### src/rtl/tlp_detector.sv
// Byte-serial PCIe framing checker: finds STP..END frames of exactly FRAME_LEN bytes,
// captures the last valid frame, counts accepted frames and decodes the TLP Fmt/Type byte.
module tlp_detector #(
  parameter int          FRAME_LEN = 20,
  parameter logic [7:0]  STP_SYM   = 8'hFB,
  parameter logic [7:0]  END_SYM   = 8'hFD
) (
  input  logic                   clk,
  input  logic                   reset,
  input  logic [7:0]             data_in,
  output logic [8*FRAME_LEN-1:0] TLP,
  output logic [3:0]             TLP_count,
  output logic                   MRd,
  output logic                   MWr,
  output logic                   IORd,
  output logic                   IOWr,
  output logic                   CfgRd0,
  output logic                   CfgWr0,
  output logic                   CfgRd1,
  output logic                   CfgWr1,
  output logic                   Cpl,
  output logic                   CplD
);

  localparam int              IDX_W    = $clog2(FRAME_LEN);
  localparam logic [IDX_W-1:0] LAST_IDX = IDX_W'(FRAME_LEN - 1);

  typedef enum logic {
    IDLE,
    COLLECT
  } state_t;

  state_t                  state;
  state_t                  next_state;
  logic [IDX_W-1:0]        byte_idx;
  logic [IDX_W-1:0]        next_idx;
  logic                    store_byte;
  logic                    accept;
  logic [7:0]              frame_buf [FRAME_LEN-1];
  logic [8*FRAME_LEN-1:0]  frame_word;
  logic [9:0]              type_flags;
  logic [9:0]              next_flags;

  always_ff @(posedge clk or negedge reset) begin
    if (!reset) begin
      state    <= IDLE;
      byte_idx <= '0;
    end else begin
      state    <= next_state;
      byte_idx <= next_idx;
    end
  end

  // The byte at the last index is never stored: it is either END (accept) or the frame is dropped.
  always_comb begin
    next_state = state;
    next_idx   = byte_idx;
    store_byte = 1'b0;
    accept     = 1'b0;
    case (state)
      IDLE: begin
        if (data_in == STP_SYM) begin
          next_state = COLLECT;
          next_idx   = IDX_W'(1);
          store_byte = 1'b1;
        end
      end
      COLLECT: begin
        if (byte_idx == LAST_IDX) begin
          next_state = IDLE;
          next_idx   = '0;
          accept     = (data_in == END_SYM);
        end else if (data_in == END_SYM) begin
          next_state = IDLE;
          next_idx   = '0;
        end else begin
          store_byte = 1'b1;
          next_idx   = byte_idx + 1'b1;
        end
      end
      default: begin
        next_state = IDLE;
        next_idx   = '0;
      end
    endcase
  end

  always_ff @(posedge clk or negedge reset) begin
    if (!reset) begin
      for (int i = 0; i < FRAME_LEN - 1; i++) begin
        frame_buf[i] <= '0;
      end
    end else if (store_byte) begin
      frame_buf[byte_idx] <= data_in;
    end
  end

  // The END byte comes straight from data_in so the capture lands on the END edge.
  always_comb begin
    frame_word = '0;
    for (int i = 0; i < FRAME_LEN - 1; i++) begin
      frame_word[8*(FRAME_LEN-1-i) +: 8] = frame_buf[i];
    end
    frame_word[7:0] = data_in;
  end

  always_comb begin
    next_flags = '0;
    case (frame_buf[3])
      8'h00:   next_flags = 10'b10_0000_0000;
      8'h40:   next_flags = 10'b01_0000_0000;
      8'h02:   next_flags = 10'b00_1000_0000;
      8'h42:   next_flags = 10'b00_0100_0000;
      8'h04:   next_flags = 10'b00_0010_0000;
      8'h44:   next_flags = 10'b00_0001_0000;
      8'h05:   next_flags = 10'b00_0000_1000;
      8'h45:   next_flags = 10'b00_0000_0100;
      8'h0A:   next_flags = 10'b00_0000_0010;
      8'h4A:   next_flags = 10'b00_0000_0001;
      default: next_flags = '0;
    endcase
  end

  always_ff @(posedge clk or negedge reset) begin
    if (!reset) begin
      TLP        <= '0;
      TLP_count  <= '0;
      type_flags <= '0;
    end else if (accept) begin
      TLP        <= frame_word;
      TLP_count  <= TLP_count + 4'd1;
      type_flags <= next_flags;
    end
  end

  assign {MRd, MWr, IORd, IOWr, CfgRd0, CfgWr0, CfgRd1, CfgWr1, Cpl, CplD} = type_flags;

endmodule

### config.mk
export PLATFORM = asap7
export DESIGN_NAME = tlp_detector
export DESIGN_NICKNAME = d
export VERILOG_FILES = /design/src/rtl/tlp_detector.sv
export SDC_FILE = /design/constraint.sdc
export NUM_CORES = 1
export LEC_CHECK = 0
export BUFFER_PORTS_ARGS = -buffer_cell BUFx3_ASAP7_75t_R
export CAP_MARGIN = 25
export CORE_MARGIN = 0.75
export CORE_UTILIZATION = 53
export CORNER = BC
export DETAILED_ROUTE_END_ITERATION = 6
export PLACE_DENSITY_LB_ADDON = 0.2
export SLEW_MARGIN = 20
export SYNTH_ARGS = -nofsm -noshare
export SYNTH_HDL_FRONTEND = slang
export SYNTH_SLANG_ARGS = --single-unit
### constraint.sdc
# times in ps, capacitances in fF
create_clock -name clk -period 270 [get_ports clk]
set_clock_uncertainty 15 [all_clocks]
set_input_delay 81 -clock clk [delete_from_list [all_inputs] [get_ports clk]]
set_output_delay 81 -clock clk [all_outputs]
set_load 0.5 [all_outputs]
=== Word level (Yosys, flattened, before mapping) ===
Index checks and enable logic that the tools add are counted.

* Add/subtract/negate cells: 2
* $mul: 0
* Divide/modulo/power cells: 0
* Magnitude comparators: 2
* Eq/ne operators: 13
* Shift operators: 0
* Mux-type cells: 14
* Bitwise operators: 2
* Reduce and logical (&&, ||, !) cells: 2

{| class="wikitable"
|+ Operator list
! operator !! count
|-
| bitwise mux 152 bit || 1
|-
| one-hot mux 10 bit (10 select lines) || 1
|-
| demux 8 bit (select 5 bit) || 1
|-
| equality test 8 x 7 -> 1 bit (second input constant) || 5
|-
| equality test 8 x 3 -> 1 bit (second input constant) || 2
|-
| equality test 8 bit (second input constant) || 2
|-
| 2-to-1 mux 5 bit || 3
|-
| one-hot mux 5 bit (2 select lines) || 1
|-
| equality test 8 x 2 -> 1 bit (second input constant) || 1
|-
| equality test 8 x 4 -> 1 bit (second input constant) || 1
|-
| zero test 8 bit || 1
|-
| 2-to-1 mux 8 bit || 1
|-
| >= comparator 6 bit (second input constant) || 1
|-
| < comparator 6 x 1 -> 1 bit (second input constant) || 1
|-
| inverter 5 -> 6 bit || 1
|-
| adder 5 x 1 -> 5 bit (second input constant) || 1
|-
| equality test 5 bit (second input constant) || 1
|-
| 2-to-1 mux 1 bit || 5
|-
| adder 4 x 1 -> 4 bit (second input constant) || 1
|-
| != test 2 bit (second input constant) || 1
|-
| one-hot mux 1 bit (2 select lines) || 1
|-
| logical AND 1 bit || 1
|-
| inverter 1 bit || 1
|}

* Flip-flop bits (word level): 332
* Bits in latches: 0
* Memory bits (writable): 0
* ROM bits: 0
* Input bits: 10
* Output and inout bits: 174
* Logic and storage cells: 59
* Memories: 0

=== Depth between registers and ports, before layout ===
* Depth after elaboration: 6
* Depth in mapped cells: 8
* Gate-level depth less buffers: 6

=== Worst setup path before layout ===
OpenSTA, ideal clock, no wires.

* Kind: input port to flip-flop
* From: input port data_in[7]
* To: register TLP_count[0]
* Setup time: 14.7 ps
* Arrival time: 250.8 ps
* Data required time: 240.3 ps
* Slack: -10.5 ps
* Stages: 7
* Buffers on the path: 3
* Cells stage by stage: AND4x2 -> AND4x1 -> AND4x1 -> BUFx3 -> BUFx4f -> BUFx4f -> XNOR2x2

* Cells in the longest elaborated chain, start to end: 3

{| class="wikitable"
|+ Ends and longest elaborated chain
! item !! line !! RTL
|-
| from (decl) || 10 || <nowiki>input logic [7:0] data_in,</nowiki>
|-
| equality test 8 bit || 72 || <nowiki>accept = (data_in == END_SYM);</nowiki>
|-
| 2-to-1 mux 1 bit || 69 || <nowiki>if (byte_idx == LAST_IDX) begin</nowiki>
|-
| 2-to-1 mux 1 bit || 60 || <nowiki>case (state)</nowiki>
|-
| to (signal assigned) || 131 || <nowiki>TLP_count <= TLP_count + 4'd1;</nowiki>
|-
| to (decl) || 12 || <nowiki>output logic [3:0] TLP_count,</nowiki>
|}

Every way passes these cells.
A chain may end at the register's enable or synchronous reset.

=== Worst setup path in the final report ===
* From: register byte_idx[1]
* To: register frame_buf[104] in the netlist's numbering

* Cells in the longest elaborated chain, start to end: 6
* Elaborated cells on any way between the ends: 10
* Those cells by class: order compare (2); eq/ne (1); mux (5); bitwise (1); reduce/logical (1)

{| class="wikitable"
|+ Ends and longest elaborated chain
! item !! line !! RTL
|-
| from (decl) || 35 || <nowiki>logic [IDX_W-1:0] byte_idx;</nowiki>
|-
| from (signal assigned) || 50 || <nowiki>byte_idx <= next_idx;</nowiki>
|-
| inverter 5 -> 6 bit (not written as such) || 94 || <nowiki>frame_buf[byte_idx] <= data_in;</nowiki>
|-
| >= comparator 6 bit (not written as such) / < comparator 6 x 1 -> 1 bit (equally long branches) || 94 ||
|-
| logical AND 1 bit (not written as such) || 94 ||
|-
| 2-to-1 mux 8 bit (not written as such) || 94 ||
|-
| demux 8 bit (select 5 bit) || 94 ||
|-
| bitwise mux 152 bit || 94 ||
|-
| to (signal, indexed assignment) || 94 ||
|-
| to (decl) || 39 || <nowiki>logic [7:0] frame_buf [FRAME_LEN-1];</nowiki>
|}

Parallel ways exist; a longest one is shown, timed or not.

==> key figures <==
Outcome
  – Status: complete, no violations

Finish
  – Area delta synth->final: 22.2%
  – Antenna Cells: 0
  – Non-Filler Instances: about 2200
  – Nets: approximately 2000
  – Storage cell area: roughly 130 um2
  – Commonest non-fill, non-tap cells in the layout: DFFASRHQNx1 (332), TIEHIx1 (332), INVx1 (273)
  – Multi-input logic area: roughly 70 um2
  – Fraction of layout cells with a size suffix above 1: 30.2%
  – FILL cells: between 2000 and 2500

Floorplanning
  – Die area: about 470 um2
  – Row count: 74
  – Die W: between 20 and 25 um
  – DIE HEIGHT: roughly 22 um
  – Core area: around 400 um2
  – Initial core utilization: 53.6%
  – I/O pin total: approximately 180

Setup path
  – Worst EP required: between 300 and 400 ps
  – Endpoint class of the critical path: flop
  – Worst path bufs/invs: 1
  – FF-to-FF setup slack: 14 ps
  – R2r startpoint: byte_idx[1]
  – Worst setup path category: flop to flop
  – Worst R2R Path Depth: 6
  – Reg2reg end: frame_buf[104]
  – Levels on crit path: 6
  – Largest fanout on the critical path: 13
  – Critical Path, Cell by Cell: OR2x2 -> OA31x2 -> AOI21x1 -> INVx4 -> NAND2x1 -> OA21x2
  – CP max stage cell: DFFASRHQNx1
  – Worst setup path startpoint: byte_idx[1]
  – Crit start category: flop
  – Delay of the slowest critical-path stage: about 70 ps
  – Crit path capture: frame_buf[104]
  – Worst EP arrival: roughly 300 ps
  – CP top delay family: flip-flops

Synth
  – Distinct cell type count after synthesis: 31
  – Post-synthesis sequential area ratio: between 50% and 60%
  – Mapped Cells: approximately 1400
  – Commonest register cell after synthesis: DFFASRHQNx1
  – Asr flop ratio synth: 100%
  – Synth warn: 1
  – Avg Cell Area, Syn: between 0.15 and 0.2 um2
  – Synth Register Bits: about 330
  – Synthesized area: between 200 and 250 um2

CTS
  – CTS tree: done
  – Clock slew at reported path FFs: roughly 12 ps
  – TritonCTS Sinks: 332
  – Root Buffer: BUFx4
  – Num CTS Buffers: 38
  – Later-pin clock latency in the skew report: about 74 ps
  – # Post-CTS Setup Buffers: 0
  – Clock tree buffer depth: 3
  – Max H-tree Level: 2
  – Post-CTS sizing: 0

Drt
  – Drt pass-1 iters: 4
  – Final WL: ~4.3 mm
  – Routed WL per cell: 2.01 um
  – Initial DRC count: between 300 and 400
  – Via-to-Cell Ratio: between 6 and 7
  – DR vias: ~14000
  – Routed Antenna Nets: 0
  – DRC Markers: 0

Power
  – Internal power: roughly 0.0025 W
  – Overall Power: 0.00369 W
  – Sequential cell fraction of total power: 41.9%
  – Logic gate share of total power: 16.0%
  – Peak VDD IR: between 4000 and 5000 uV
  – Clock group share of total power: between 40% and 50%
  – Pwr per Cell Area: 14000 mW/mm2
  – Sw frac: 31.0%
  – Leakage power: 152 nW
  – NetSw: 0.00114 W

Global route
  – Vias in the first global route: 13234
  – Gr ovfl total: 0
  – First-pass GRT wire length: about 6.9 mm
  – M4 Usage GRT: 2.79%
  – Largest net degree at the start of global routing: 47
  – M3 global-route usage: approximately 23%
  – All-Layer GR Usage: 11.2%
  – GRT busiest layer: M2
  – GRT M2 Usage: a little over a quarter

Placement
  – Final Wtd Congestion: around 0.56
  – Post-DP HPWL: around 3.0 mm
  – Placed cells: ~2100
  – Port Buf Inserts: approximately 180

Timing
  – Max transition margin: between 60 and 70%
  – RSZ-0062 raised after global routing: no
  – Fmax: 3900 MHz
  – Max-slew violations: 0
  – Tmin final: approximately 260 ps
  – Setup violators final: 0
  – Worst Tran Pin Value: roughly 110 ps
  – Final hold viol count: 0
  – Period utilization: 94.9%

Job
  – Max_cap viols: 0

Worst hold path
  – Worst min-delay path class: primary input to asynchronous set/reset pin
layout make-up:
type / count / share of cell area (%)
Multi-Input combinational cell: 729 / 26.7
Tap cell: 148 / 1.64
Tie cell: 332 / 5.51
Timing Repair Buffer: 276 / 10.0
Inverter: 275 / 4.59
Clock buffer: 67 / 3.79
Sequential cell: 332 / 47.7
worst min path at each step:
stage	start	cells after the start	end
6_report	reset	2	TLP[28]
2_1_floorplan	TLP[0]	1	TLP[0]
5_1_grt	reset	2	TLP[28]
4_1_cts	reset	2	TLP[28]
3_5_place_dp	TLP[6]	1	TLP[6]
3_3_place_gp	TLP[6]	1	TLP[6]
metrics by stage:
| step | util (%) | TNS (ps) | hold WS (ps) | area, um2 | setup slack, ps |
|---|---|---|---|---|---|
| 2_1_floorplan | - | -301 | 21.0 | 231 | -3.29 |
| 3_3_place_gp | 63.0 | -2186 | 22.2 | 254 | -14.7 |
| 3_5_place_dp | 63.0 | -2567 | 22.2 | 254 | -19.8 |
| 4_1_cts | 65.5 | 0 | 4.60 | 264 | 16.3 |
| 5_1_grt | 65.5 | 0 | 2.05 | 264 | 6.16 |
| 6_report | 65.5 | 0 | 6.52 | 264 | 13.9 |
power by group through the flow:
| stage | logic [W] | registers [W] | clock network, W |
|---|---|---|---|
| 6_report | 0.000592 | 0.00155 | 0.00155 |
| 4_1_cts | 0.000589 | 0.00155 | 0.00156 |
| 5_1_grt | 0.000625 | 0.00156 | 0.00162 |
| 3_3_place_gp | 0.000581 | 0.00158 | 0 |
| 3_5_place_dp | 0.000586 | 0.00158 | 0 |
| 2_1_floorplan | 0.000498 | 0.00155 | 0 |
sequential cells by signal (all words and copies together) (netlist names):
| register | count |
|---|---|
| TLP_count | 4 |
| byte_idx | 5 |
| frame_buf | 152 |
| type_flags | 10 |
| TLP | 160 |
| state | 1 |
Yosys cell counts, types with 5 or more instances:
master / number / area [um2]
AND2x2: 8 / 0.700
AOI21x1: 20 / 2.33
NAND2x1: 205 / 17.9
BUFx3: 27 / 2.36
AND4x1: 14 / 1.43
INVx1: 273 / 11.9
OR4x1: 8 / 0.816
BUFx6f: 5 / 0.729
OR3x1: 37 / 3.24
AO21x1: 83 / 7.26
AND3x1: 72 / 6.30
OAI21x1: 13 / 1.52
DFFASRHQNx1: 332 / 126
OA21x2: 213 / 21.7
OA211x2: 30 / 3.50
NOR2x1: 7 / 0.612
BUFx2: 57 / 4.16
logic make-up (layout without fill, tap and decap cells):
group / count (synthesis) / count (layout) / synth area share, %
compound gates: 365 / 365 / 17.3
xor+xnor: 4 / 4 / 0.297
buf+inv: 367 / 618 / 9.12
flops: 332 / 332 / 58.3
other cells: 1 / 332 / 0.0203
simple gates: 360 / 360 / 14.9
per-layer routing:
| layer | share of wire [%] | wire length (um) |
|---|---|---|
| M3 | 50 | 2180 |
| M2 | 37 | 1600 |
| M5 | 3.0 | 128 |
| M4 | 9.7 | 422 |
| M7 | 0 | 0 |
| M6 | 0 | 0 |
what timing repair did:
action | in CTS | in global routing
endpoints found under the hold margin | 31 | 0
hold buffers | 1 | 0
endpoints found under the setup margin | 0 | 0
(Power assumes the default switching activity.)
